File: config.mk
export PLATFORM = asap7
export DESIGN_NAME = instr_fetch_unit
export DESIGN_NICKNAME = d
export VERILOG_FILES = /design/src/rtl/rv_core_pkg.sv /design/src/rtl/ifu_fifo.sv /design/src/rtl/instr_fetch_unit.sv
export SDC_FILE = /design/constraint.sdc
export NUM_CORES = 1
export LEC_CHECK = 0
export BUFFER_PORTS_ARGS = -buffer_cell BUFx3_ASAP7_75t_R
export CORE_UTILIZATION = 50
export CORNER = TC
export DETAILED_ROUTE_END_ITERATION = 10
export PLACE_DENSITY = 0.71
export SLEW_MARGIN = 5
export SYNTH_ARGS = -nofsm -noshare
export SYNTH_HDL_FRONTEND = slang
export SYNTH_SLANG_ARGS = --single-unit
File: constraint.sdc
# times in ps, capacitances in fF
create_clock -name clk -period 1540 [get_ports clk]
set_clock_uncertainty 5 [all_clocks]
set_input_delay 308 -clock clk [delete_from_list [all_inputs] [get_ports clk]]
set_output_delay 308 -clock clk [all_outputs]
set_load 5 [all_outputs]
File: src/rtl/rv_core_pkg.sv
// Shared core definitions: datapath width, reset PC, major opcodes and fetch state.
package rv_core_pkg;
    localparam int          XLEN             = 32;
    localparam logic [31:0] RESET_PC_DEFAULT = 32'h0000_1000;

    localparam logic [6:0] OP_LOAD   = 7'b0000011;
    localparam logic [6:0] OP_STORE  = 7'b0100011;
    localparam logic [6:0] OP_RTYPE  = 7'b0110011;
    localparam logic [6:0] OP_ITYPE  = 7'b0010011;
    localparam logic [6:0] OP_BRANCH = 7'b1100011;
    localparam logic [6:0] OP_JAL    = 7'b1101111;

    typedef enum logic {
        RUN  = 1'b0,
        HALT = 1'b1
    } fetch_state_e;
endpackage

File: src/rtl/ifu_fifo.sv
// Small synchronous FIFO with flush; head is visible combinationally on rdata.
module ifu_fifo #(
    parameter int WIDTH = 32,
    parameter int DEPTH = 2
) (
    input  logic                       clk,
    input  logic                       rst,
    input  logic                       flush,
    input  logic                       push,
    input  logic [WIDTH-1:0]           wdata,
    input  logic                       pop,
    output logic [WIDTH-1:0]           rdata,
    output logic [$clog2(DEPTH+1)-1:0] count
);
    localparam int AW = (DEPTH > 1) ? $clog2(DEPTH) : 1;
    localparam int CW = $clog2(DEPTH+1);

    logic [WIDTH-1:0] r_mem [DEPTH];
    logic [AW-1:0]    r_rd;
    logic [AW-1:0]    r_wr;
    logic [CW-1:0]    r_cnt;
    logic             w_push;
    logic             w_pop;

    function automatic logic [AW-1:0] nxt(input logic [AW-1:0] p);
        return (p == AW'(DEPTH-1)) ? '0 : p + AW'(1);
    endfunction

    // A pop frees the slot, so push-on-full is accepted when popping too
    assign w_pop  = pop && (r_cnt != '0);
    assign w_push = push && ((r_cnt != CW'(DEPTH)) || w_pop);

    always_ff @(posedge clk) begin
        if (w_push)
            r_mem[r_wr] <= wdata;
    end

    always_ff @(posedge clk) begin
        if (rst || flush) begin
            r_rd  <= '0;
            r_wr  <= '0;
            r_cnt <= '0;
        end else begin
            if (w_push) r_wr <= nxt(r_wr);
            if (w_pop)  r_rd <= nxt(r_rd);
            r_cnt <= r_cnt + CW'(w_push) - CW'(w_pop);
        end
    end

    assign rdata = r_mem[r_rd];
    assign count = r_cnt;
endmodule

File: src/rtl/instr_fetch_unit.sv
// Instruction fetch: owns the PC, issues credit-limited imem fetches, queues
// returned words in order and presents the head to the decoder.
module instr_fetch_unit
    import rv_core_pkg::*;
#(
    parameter int              XLEN     = rv_core_pkg::XLEN,
    parameter logic [XLEN-1:0] RESET_PC = XLEN'(RESET_PC_DEFAULT),
    parameter int              DEPTH    = 2
) (
    input  logic            clk,
    input  logic            rst,
    output logic            imem_req,
    output logic [XLEN-1:0] imem_addr,
    input  logic            imem_gnt,
    input  logic            imem_rvalid,
    input  logic [XLEN-1:0] imem_rdata,
    input  logic            advance,
    input  logic            pc_src,
    input  logic [XLEN-1:0] redirect_imm,
    output logic            instr_valid,
    output logic [XLEN-1:0] instr,
    output logic [XLEN-1:0] pc,
    output logic [XLEN-1:0] pc_plus4,
    output logic [6:0]      op_code,
    output logic [2:0]      funct3,
    output logic            funct7,
    output logic            fetch_err
);
    localparam int CW = $clog2(DEPTH+1);

    fetch_state_e    r_state;
    logic [XLEN-1:0] r_fetch_pc;
    logic [CW-1:0]   r_discard;
    logic            r_fetch_err;

    logic [CW-1:0]   w_occ;
    logic [CW-1:0]   w_outst;
    logic [CW:0]     w_credit;
    logic [XLEN-1:0] w_tag;
    logic [XLEN-1:0] w_q_pc;
    logic [XLEN-1:0] w_q_instr;
    logic [XLEN-1:0] w_target;
    logic            w_valid;
    logic            w_pop;
    logic            w_redirect;
    logic            w_misalign;
    logic            w_grant;
    logic            w_drop;
    logic            w_push;

    assign w_valid    = (r_state == RUN) && (w_occ != '0);
    assign w_pop      = w_valid && advance;
    assign w_redirect = w_pop && pc_src;
    assign w_target   = w_q_pc + redirect_imm;
    assign w_misalign = w_redirect && (w_target[1:0] != 2'b00);

    // Queued plus in-flight words never exceed the queue depth, so a response always has a slot
    assign w_credit  = {1'b0, w_occ} + {1'b0, w_outst};
    assign imem_req  = !rst && (r_state == RUN) && (w_credit < (CW+1)'(DEPTH)) && !w_redirect;
    assign imem_addr = r_fetch_pc;
    assign w_grant   = imem_req && imem_gnt;
    assign w_drop    = imem_rvalid && (r_discard != '0);
    assign w_push    = imem_rvalid && !w_drop && (r_state == RUN);

    // Tag FIFO occupancy doubles as the outstanding-fetch count
    ifu_fifo #(.WIDTH(XLEN), .DEPTH(DEPTH)) u_tag_fifo (
        .clk   (clk),
        .rst   (rst),
        .flush (1'b0),
        .push  (w_grant),
        .wdata (r_fetch_pc),
        .pop   (imem_rvalid),
        .rdata (w_tag),
        .count (w_outst)
    );

    ifu_fifo #(.WIDTH(2*XLEN), .DEPTH(DEPTH)) u_instr_fifo (
        .clk   (clk),
        .rst   (rst),
        .flush (w_redirect || (r_state == HALT)),
        .push  (w_push),
        .wdata ({w_tag, imem_rdata}),
        .pop   (w_pop),
        .rdata ({w_q_pc, w_q_instr}),
        .count (w_occ)
    );

    always_ff @(posedge clk) begin
        if (rst) begin
            r_state     <= RUN;
            r_fetch_pc  <= RESET_PC;
            r_discard   <= '0;
            r_fetch_err <= 1'b0;
        end else if (w_redirect) begin
            // No grant can happen this cycle, so only the response lowers the in-flight count
            r_fetch_pc <= w_target;
            r_discard  <= w_outst - CW'(imem_rvalid);
            if (w_misalign) begin
                r_state     <= HALT;
                r_fetch_err <= 1'b1;
            end
        end else begin
            if (w_grant) r_fetch_pc <= r_fetch_pc + XLEN'(4);
            if (w_drop)  r_discard  <= r_discard - CW'(1);
        end
    end

    assign instr_valid = w_valid;
    assign instr       = w_valid ? w_q_instr : '0;
    assign pc          = w_valid ? w_q_pc : '0;
    assign pc_plus4    = w_valid ? (w_q_pc + XLEN'(4)) : '0;
    assign op_code     = instr[6:0];
    assign funct3      = instr[14:12];
    assign funct7      = instr[30];
    assign fetch_err   = r_fetch_err;

    a_no_spurious_rvalid: assert property (@(posedge clk) disable iff (rst)
        !(imem_rvalid && (w_outst == '0)));
endmodule

* Word level (Yosys, flattened, before mapping)
Memory sizes are Yosys's and may differ from the RTL's. A register that Yosys moved wholly into a read port is not among the register bits.
Cells that the tools add are included.
** Storage, ports and cells
- Register bits after elaboration :: 43
- Bits in writable memories :: 192
- Input bits :: 70
- Output and inout bits :: 142
- Logic and storage cells :: 77
- Memories :: 2
** Memories
- u_instr_fifo.r_mem :: depth 2, bits a word 64, rd ports 1, clocked after memory_dff 1, write ports 1, RTL line ifu_fifo.sv:18 : logic [WIDTH-1:0] r_mem [DEPTH];
- u_tag_fifo.r_mem :: depth 2, bits a word 32, rd ports 1, clocked after memory_dff 1, write ports 1, RTL line ifu_fifo.sv:18
** Cells by class
- Add/sub/neg operators :: 14
- Magnitude comparators :: 1
- Eq/ne operators :: 2
- Multiplexer cells :: 19
- Bitwise gates (word level) :: 1
- Reductions and logical operators :: 29
** Operators with widths (number)
- $mux 32 :: 5
- $add 32x3->32 const B :: 2
- $add 32x32->32 :: 1
- $logic_and 1x1->1 :: 15
- $mux 1 :: 12
- $reduce_bool 2->1 :: 6
- $sub 2x1->2 :: 3
- $add 1x1->1 const B :: 4
- $add 2x1->2 :: 2
- $logic_or 1x1->1 :: 4
- $mux 2 :: 2
- $ne 2x2->1 const B :: 2
- $add 2x2->3 :: 1
- $logic_not 1->1 :: 3
- $lt 3x2->1 const B :: 1
- $reduce_and 2->1 :: 1
- $sub 2x1->2 const B :: 1
- $not 1->1 :: 1

* Logic depth before layout (Yosys ltp)
Gate-level depths: netlist of run 1.
- Word-level depth :: 10
- Gate-level depth with buffers :: 13
- Gate-level depth less buffers :: 11

* By module
A second synthesis of run 1 with hierarchy kept.
** Second synthesis, totals
- Cells, all modules :: 1728
- Area total of the unflattened synthesis :: 213.203 sq um
** By module, submodules not included
- ifu_fifo (u_instr_fifo) :: instances 1, cells each 655, area each 85.687 sq um, sequential area each 38.783 sq um
- instr_fetch_unit :: instances 1, cells each 730, area each 83.077 sq um, sequential area each 10.206 sq um
- ifu_fifo (u_tag_fifo) :: instances 1, cells each 343, area each 44.440 sq um, sequential area each 20.120 sq um

* Worst setup path before layout of run 1
Ideal clock, no wire load.
- Kind :: reg2out
- Start point :: register with a tool-made name
- End point :: output pc_plus4[31]
- Arrival time :: 484.4 ps
- Data required time :: 1227.0 ps
- Path slack :: 742.6 ps
- Stages on the path, launching flop included :: 14
- Path buffers :: 3
- Cell sequence :: DFFHQNx1 -> INVx1 -> BUFx2 -> AO21x1 -> BUFx3 -> OR5x1 -> OR5x1 -> OR4x1 -> BUFx3 -> NOR3x1 -> AND3x1 -> AND3x1 -> XNOR2x2 -> AND2x2
** RTL lines
- end, declared :: RTL line instr_fetch_unit.sv:23 : output logic [XLEN-1:0] pc_plus4,

==> results of run 1 <==
==> synth_stat cells (4+ instances only) <==
cell | n | share of area, %
AND3x1 | 27 | 1.1
XNOR2x2 | 96 | 7.5
OA211x2 | 52 | 2.9
BUFx2 | 112 | 4.0
OR4x1 | 16 | 0.79
AND2x2 | 115 | 4.9
INVx1 | 143 | 3.0
AOI211x1 | 4 | 0.34
NOR2x1 | 168 | 7.1
NAND2x1 | 144 | 6.1
AO21x1 | 185 | 7.9
OA21x2 | 129 | 6.4
OAI21x1 | 20 | 1.1
OR5x1 | 7 | 0.40
AOI21x1 | 32 | 1.8
AO221x1 | 8 | 0.57
AO31x2 | 4 | 0.45
DFFHQNx1 | 237 | 34
OR2x2 | 23 | 0.98
XOR2x2 | 13 | 1.0
AND4x1 | 14 | 0.69
MAJx2 | 35 | 2.2
AO32x1 | 4 | 0.23
OR3x1 | 69 | 2.9
==> power by group <==
part / internal, W / switching (W)
sequential: 0.000312 / 0.0000529
combinational: 0.000294 / 0.000298
clock: 0.0000895 / 0.0000662
total: 0.000695 / 0.000417
==> registers in the layout (all words and copies together) (netlist names), named ones only <==
register,count
u_tag_fifo.r_mem,64
u_tag_fifo.r_rd,1
u_tag_fifo.r_wr,1
u_instr_fifo.r_wr,1
u_instr_fifo.count,2
r_discard,2
fetch_err,1
u_instr_fifo.r_rd,1
u_instr_fifo.r_mem,128
u_tag_fifo.count,2
imem_addr,32
==> routing by layer <==
layer	vias to the layer above	global-route usage, %	routed length, um
M1	5850	-	-
M2	8067	28.4	1970
M3	886	19.2	1950
M4	152	2.76	500
M5	0	2.83	166
M6	0	0	0
M7	-	0	0
==> layout by cell type, fill, tap and decap left out, drive strengths merged <==
cell and n:
OA21 129, OAI21 20, OA31 2, XNOR2 97, AOI211 4, NOR2 168, NAND3 3, XOR2 13
AO32 4, MAJ 35, AND3 27, DFFHQN 237, AO211 2, AO21 185, OAI22 2, AO31 4
OR2 23, CKINVDC 1, NAND2 144, OR5 7, NOR3 2, AND4 14, OA22 1, OA211 52
AND2 115, FA 1, INV 144, AO22 4, AOI221 3, AO221 8, AOI21 32, BUF 273
OR4 16, OR3 69
==> area by class of cell <==
| cell class | instances | share of cell area (%) |
|---|---|---|
| clock buffers | 50 | 3.24 |
| repair buffers | 223 | 8.53 |
| clock inverters | 2 | 0.184 |
| multi-input cells | 1186 | 53.3 |
| inverters | 143 | 2.75 |
| flip-flops and latches | 237 | 30.2 |
| well taps | 148 | 1.88 |
==> per-stage QoR <==
step | setup WS [ps] | util [%] | cell area, um2 | power (W) | hold slack [ps]
finish | 512 | 56.7 | 229 | 0.00111 | 60.4
global route | 479 | 56.7 | 229 | 0.00115 | 63.6
CTS | 499 | 56.7 | 229 | 0.00111 | 60.6
detailed placement | 612 | 54.7 | 221 | 0.000960 | 60.5
global placement | 615 | 54.7 | 221 | 0.000957 | 58.9
floorplan | 743 | - | 206 | 0.000872 | 56.9
==> how the worst min path moves through the flow <==
stage                   endpoint          from  slack (ps)  cells after the start
finish                 fetch_err     fetch_err          60                      1
global route        imem_addr[9]  imem_addr[9]          64                      1
CTS                 imem_addr[9]  imem_addr[9]          61                      1
detailed placement  imem_addr[9]  imem_addr[9]          61                      1
global placement    imem_addr[9]  imem_addr[9]          59                      1
floorplan           imem_addr[9]  imem_addr[9]          57                      1
==> logic make-up after synthesis <==
group                    count (synthesis)
AO/OA/AOI/OAI                          452
XOR/XNOR                               110
adder cells (fa/ha/maj)                 36
buffers and inverters                  257
flip-flops                             237
AND/OR/NAND/NOR                        588
==> reports/metrics.csv, run 1 <==
metric,value,unit
Leak,206,nW
compound-gate portion of the synthesized area,22.9,%
end of the critical path,pc_plus4[31],
main combinational cell family by area after synthesis,simple AND/OR/NAND/NOR gates,
Synth-to-Final Area Change,11.4,%
Non-Filler Instances,1989,
Vias/cell,7.52,
FF+latch area,69.1,um2
multi-input combinational cell area,122,um2
Hold Buf Count CTS,0,
Final Max Tran Viols,0,
min cycle time layout,1028,ps
setup TNS,0,ps
die height,22.3,um
Nets,1892,
XOR/XNOR Fraction of Synth Area,8.58,%
mean routed wirelength per cell,2.30,um
Setup crit end kind,output pin,
fin crit share,66.7,%
gpl congestion,0.607,
ANT cells,0,
GRT overflow,0,
CTS Buf Count,30,
vias in the first global route,13164,
Synth cell types,36,
clock root buffer,BUFx4,
Placement Rows,74,
clock-pin slew on the worst setup and hold paths,16,ps
status,finished clean,
die area,497,um2
post-CTS setup buffer count,0,
post-synthesis cell count,1680,
maximum capacitance violations,0,
HPWL Detailed,3410,um
crit-path max FO,61,
largest net degree at the start of global routing,109,
CP cell instances,BUFx3 -> OR3x1 -> OA21x2 -> OR5x1 -> OR5x1 -> OR4x1 -> NOR3x1 -> AND3x1 -> AND3x1 -> XNOR2x2 -> AND2x2 -> BUFx3,
worst min path class,register to register,
"Clk Latency, worst-skew pair",104,ps
vias,14955,
"Worst Path Class, Setup",register to output pin,
Critical Path AT,715,ps
Global Route Usage Sum,10.8,%
ys async rst share,0,%
r2r endpoint,imem_addr[28],
DRT Wirelength,4580,um
Initial Utilization,50.9,%
VDD IR max,1300,uV
Worst Max-Slew Pin Slew,278,ps
post-synthesis area per instance,0.123,um2
Register-to-Register Path Depth,11,
pwr dens,4850,nW/um2
sequential fraction of the synthesis area,33.6,%
Critical Path RT,1227,ps
adder-cell share of the synthesized area,2.33,%
first-pass GRT wire length,7060,um
simple-gate portion of the synthesized area,25.5,%
post-CTS sizing,0,
Startpoint Class,register,
Fin. Hold Viols,0,
"FF+latch count, synth",237,
fraction of layout cells with a size suffix above 1,40.8,%
WP depth,12,
CTS tree,built,
initial DRC count,280,
f_max,0.973,GHz
# IOs,212,
Placeable Area,405,um2
r2r setup slk,926,ps
Crit path max-delay family,simple AND/OR/NAND/NOR gates,
Synth Warn #,1,
CTS sink count,237,
drt drc,0,
placed insts,1937,
Longest Clk Path Bufs,3,
CP max stage delay,80,ps
Final ANT Viol Nets,0,
Crit-path slowest cell,DFFHQNx2,
die span in x,22.3,um
Mapped Nets,1751,
CP Buf/Inv Count,2,
# H-tree levels,1,
Initial DRT Pass Iterations,4,
"Cell Area, Synth",206,um2
RSZ-0062 raised after global routing,false,
Layout fillers,2178,
"Setup violations, final",0,
dominant synthesized flop cell,DFFHQNx1,
# port buffers,211,
Slew HR,13.1,%
No activity file was read; power rests on OpenSTA's default activity.
==> run 2, diff against run 1 <==
PLACE_DENSITY = 0.74   (was 0.71)
clock period = 930 ps   (was 1540 ps; I/O delays follow)
==> run 2 against run 1 <==
Compared with the run above:
- die area is the same
- worst setup slack lost 480 ps
- wire length shrank 0.46%
- cell count is essentially flat
- global-route usage shrank 0.093 points
- clock power grew 67%
- design area is essentially flat
- hold slack gained 0.50 ps
- combinational power grew 66%
==> reports/metrics.csv, run 2 (synthesized netlist as in run 1, its figures left out) <==
metric,value,unit
Fin. Hold Viols,0,
first-pass GRT wire length,7020,um
gpl congestion,0.596,
GRT overflow,0,
CP cell instances,BUFx3 -> NAND2x1 -> OAI21x1 -> OR2x2 -> OR4x1 -> OR4x1 -> NOR3x1 -> AND3x1 -> AND3x1 -> XNOR2x2 -> AND2x2 -> BUFx3,
Placeable Area,405,um2
"commonest non-fill, non-tap cell in the layout",DFFHQNx1,
DRT Wirelength,4560,um
pwr dens,8050,nW/um2
Final ANT Viol Nets,0,
Vias/cell,7.47,
"Clk Latency, worst-skew pair",103,ps
Non-Filler Instances,1988,
maximum capacitance violations,0,
Initial Utilization,50.9,%
"Setup violations, final",0,
"Worst Path Class, Setup",register to output pin,
HPWL Detailed,3430,um
Final Max Tran Viols,0,
initial DRC count,357,
clock-pin slew on the worst setup and hold paths,16,ps
die span in x,22.3,um
fraction of layout cells with a size suffix above 1,40.8,%
fin crit share,96.2,%
vias,14858,
post-CTS setup buffer count,0,
Critical Path RT,739,ps
Longest Clk Path Bufs,3,
CP max stage delay,88,ps
die height,22.3,um
Critical Path AT,703,ps
most frequent cells in the layout,"DFFHQNx1, BUFx3, AO21x1",
VDD IR max,2020,uV
clock root buffer,BUFx4,
Top reg by flops,u_instr_fifo.r_mem,
setup TNS,0,ps
ANT cells,0,
die area,497,um2
placed insts,1936,
largest net degree at the start of global routing,108,
max reg flops,128,
# port buffers,211,
status,finished clean,
Initial DRT Pass Iterations,4,
post-CTS sizing,0,
Slew HR,20.6,%
Global Route Usage Sum,10.7,%
crit-path max FO,57,
mean routed wirelength per cell,2.29,um
Startpoint Class,register,
Leak,207,nW
worst min path class,register to register,
Hold Buf Count CTS,0,
Setup crit end kind,output pin,
CTS Buf Count,29,
CTS tree,built,
vias in the first global route,13057,
RSZ-0062 raised after global routing,false,
Placement Rows,74,
# H-tree levels,1,
drt drc,0,
Nets,1890,
Synth-to-Final Area Change,11.4,%
CTS sink count,237,
min cycle time layout,894,ps
f_max,1.12,GHz
Worst Max-Slew Pin Slew,254,ps
# IOs,212,
Crit-path slowest cell,DFFHQNx2,
run 2: cell types whose count changed in the layout (fill, tap and decap cells not counted), sizes merged:
| cell | delta |
|---|---|
| BUF | -2 |
| INV | +2 |
| CKINVDC | -1 |
run 2: through the flow:
stage	area [um2]	power [W]	utilization, %	hold slack (ps)	setup slack [ps]
after floorplan	206	0.00144	-	56.9	255
after global placement	222	0.00158	54.8	59.2	157
after detailed placement	222	0.00159	54.8	59.7	150
after CTS	229	0.00185	56.7	60.6	38.2
after global routing	229	0.00191	56.7	63.5	5.66
final	229	0.00185	56.7	60.9	35.5
run 2: power by group:
group / total [W] / switching, W / internal, W
combinational: 0.000981 / 0.000494 / 0.000487
sequential: 0.000605 / 0.0000884 / 0.000517
clock: 0.000260 / 0.000110 / 0.000151
total: 0.00185 / 0.000692 / 0.00115
run 2: final timing paths:
kind | startpoint | end | slack [ps] | cells past startpoint
max | register | pc_plus4[31] | 36 | 12
min | imem_addr[9] | imem_addr[9] | 61 | 1
max reg2reg | register | imem_addr[28] | 370 | 12
min reg2reg | imem_addr[9] | imem_addr[9] | 61 | 1
run 2: layout make-up:
cell class                 instances  area [um2]
clock buffer                      49        7.48
clock inverter                     3       0.262
fill                            2073         175
inverter                         143        6.30
multi-input combinational       1186         122
sequential                       237        69.1
tap                              148        4.32
timing repair buffer             222        19.7
run 2: routing by layer:
layer / vias to the layer above / wire (um) / track usage (%) / part of all wire (%)
M7: - / 3 / 0 / 0.066
M2: 8027 / 1950 / 28.0 / 43
M3: 840 / 1970 / 19.2 / 43
M6: 2 / 0 / 0 / 0
M4: 140 / 499 / 2.94 / 11
M5: 2 / 136 / 2.41 / 3.0
M1: 5847 / - / - / -
run 2: critical path: cells and delay by family, from the launching register on:
| family | cells | cell delay (ps) |
|---|---|---|
| and+or+nand+nor | 8 | 317 |
| buffers and inverters | 2 | 98 |
| DFF | 1 | 88 |
| xor gates and xnor gates | 1 | 36 |
| AOI/OAI and AO/OA | 1 | 33 |
==> run 3, diff against run 2 <==
CAP_MARGIN = 10   (was not set)
SYNTH_HIERARCHICAL = 1   (was not set)
SYNTH_MINIMUM_KEEP_SIZE = 0   (was not set)
==> run 3 against run 2 <==
Compared with the run above:
- global-route usage down 0.15 points
- design area rose by 1.6%
- non-clock buffer count increased by 2
- hold slack improved by 1.9 ps
- sequential share of layout area is 0.46 points lower
- clock-buffer cell count up 2
- area after synthesis up 3.6%
- critical endpoint unchanged
==> reports/metrics.csv, run 3 <==
metric,value,unit
VDD IR max,1810,uV
"FF+latch count, synth",237,
Vias/cell,7.49,
# port buffers,211,
Worst Max-Slew Pin Slew,232,ps
RSZ-0062 raised after global routing,false,
maximum capacitance violations,0,
f_max,1.18,GHz
clock-pin slew on the worst setup and hold paths,16,ps
Final Max Tran Viols,0,
r2r endpoint,u_tag_fifo/r_mem[1][5],
post-CTS setup buffer count,0,
Commonest cells post-synth,"DFFHQNx1, OA21x2, AND2x2, INVx1, NAND2x1",
die area,513,um2
GRT overflow,0,
crit-path max FO,65,
post-synthesis cell count,1728,
drt drc,0,
DRT Wirelength,4620,um
pwr dens,6070,nW/um2
final core utilization,55.2,%
Top reg by flops,u_instr_fifo/r_mem,
"Cell Area, Synth",213,um2
Startpoint Class,register,
end of the critical path,pc_plus4[31],
vias,15194,
Leak,228,nW
dominant synthesized flop cell,DFFHQNx1,
CTS Buf Count,29,
Placement Rows,76,
Setup crit end kind,output pin,
Longest Clk Path Bufs,3,
"Worst Path Class, Setup",register to output pin,
Yosys top cell by area,DFFHQNx1,
Critical Path RT,739,ps
# H-tree levels,1,
clock root buffer,BUFx4,
placed inst area,225,um2
mean routed wirelength per cell,2.28,um
ANT cells,0,
"Clk Latency, worst-skew pair",103,ps
max reg flops,128,
initial DRC count,358,
first-pass GRT wire length,7130,um
Layout fillers,2186,
min cycle time layout,849,ps
gpl congestion,0.567,
Placeable Area,422,um2
CTS tree,built,
vias in the first global route,14019,
Hold Buf Count CTS,0,
RR Startpoint,u_instr_fifo/count[0],
sequential fraction of the synthesis area,32.4,%
Initial DRT Pass Iterations,4,
fin area,233,um2
ys async rst share,0,%
worst min path class,register to register,
Synth-to-Final Area Change,9.26,%
"commonest non-fill, non-tap cell in the layout",DFFHQNx1,
Nets,1925,
Register-to-Register Path Depth,10,
Slew HR,27.6,%
r2r setup slk,276,ps
Synth Warn #,34,
fin crit share,91.3,%
Global Route Usage Sum,10.6,%
most common cell in the netlist,DFFHQNx1,
die height,22.6,um
Synth cell types,51,
status,finished clean,
fin worst setup slack,80.7,ps
largest cells by area after synthesis,"DFFHQNx1, OA21x2, AND2x2",
fraction of layout cells with a size suffix above 1,49.5,%
Mapped Nets,1799,
final hold slack,62.9,ps
largest net degree at the start of global routing,124,
most frequent cells in the layout,"DFFHQNx1, BUFx3, OA21x2",
# IOs,212,
Critical Path AT,658,ps
post-CTS sizing,0,
CTS sink count,237,
area share of the largest cell type after synthesis,32.4,%
Final ANT Viol Nets,0,
DP Worst Slack,179,ps
die span in x,22.6,um
Fin. Hold Viols,0,
HPWL Detailed,3330,um
"Setup violations, final",0,
post-synthesis area per instance,0.123,um2
Initial Utilization,50.5,%
setup TNS,0,ps
[run 3: critical path, stage by stage (launching register included)]
cell and delay [ps]:
DFFHQNx3 113, BUFx3 70, BUFx3 88, NAND2x1 33, OA21x2 43, AND5x2 57
AND4x2 48, NAND2x2 12, XNOR2x1 22, AND2x4 20, BUFx3 24
[run 3: layout make-up]
cell class / count / area (um2) / share of cell area (%)
clock buffer: 51 / 7.30 / 3.14
clock inverter: 3 / 0.219 / 0.0939
inverter: 154 / 6.84 / 2.94
multi-input combinational: 1207 / 125 / 53.8
sequential: 237 / 69.2 / 29.7
tap: 152 / 4.43 / 1.90
tie: 1 / 0.0437 / 0.0188
timing repair buffer: 224 / 19.7 / 8.46
[run 3: cell families (layout without fill, tap and decap cells)]
logic type | Yosys count | after routing | share of synthesized area, %
AO/OA/AOI/OAI | 468 | 468 | 23.3
XOR/XNOR | 105 | 105 | 7.95
adder cells (fa/ha/maj) | 32 | 32 | 2.00
buffers and inverters | 283 | 432 | 8.83
flip-flops | 237 | 237 | 32.4
other | 1 | 1 | 0.0205
AND/OR/NAND/NOR | 602 | 602 | 25.5
[run 3: how the worst min path moves through the flow]
| stage | start | endpoint | depth (start not counted) |
|---|---|---|---|
| finish | u_instr_fifo/r_mem[1][28] | u_instr_fifo/r_mem[1][28] | 2 |
| global route | u_instr_fifo/r_mem[1][28] | u_instr_fifo/r_mem[1][28] | 2 |
| CTS | u_instr_fifo/r_mem[1][16] | u_instr_fifo/r_mem[1][16] | 2 |
| detailed placement | u_tag_fifo/r_mem[1][22] | u_tag_fifo/r_mem[1][22] | 2 |
| global placement | u_instr_fifo/r_mem[1][44] | u_instr_fifo/r_mem[1][44] | 2 |
| floorplan | u_instr_fifo/r_mem[1][0] | u_instr_fifo/r_mem[1][0] | 2 |
[run 3: per-stage QoR]
stage	instances	total power, W
after floorplan	1728	0.00109
after global placement	1975	0.00116
after detailed placement	1975	0.00116
after CTS	2029	0.00142
after global routing	2029	0.00146
final	2029	0.00141
[run 3: where the power goes]
group | internal [W] | switching, W | total [W] | leakage, nW
clock network | 0.000145 | 0.000110 | 0.000255 | 9.76
logic | 0.000321 | 0.000311 | 0.000633 | 164
registers | 0.000477 | 0.0000495 | 0.000526 | 53.8
total | 0.000943 | 0.000470 | 0.00141 | 228
[run 3: layer usage]
metal / vias up / routed length (um) / GRT usage, % / share of wire (%)
M7: - / 0 / 0 / 0
M6: 0 / 0 / 0 / 0
M5: 0 / 106 / 1.91 / 2.3
M4: 124 / 554 / 3.16 / 12
M3: 883 / 2120 / 20.5 / 46
M2: 8221 / 1840 / 26.1 / 40
M1: 5966 / - / - / -
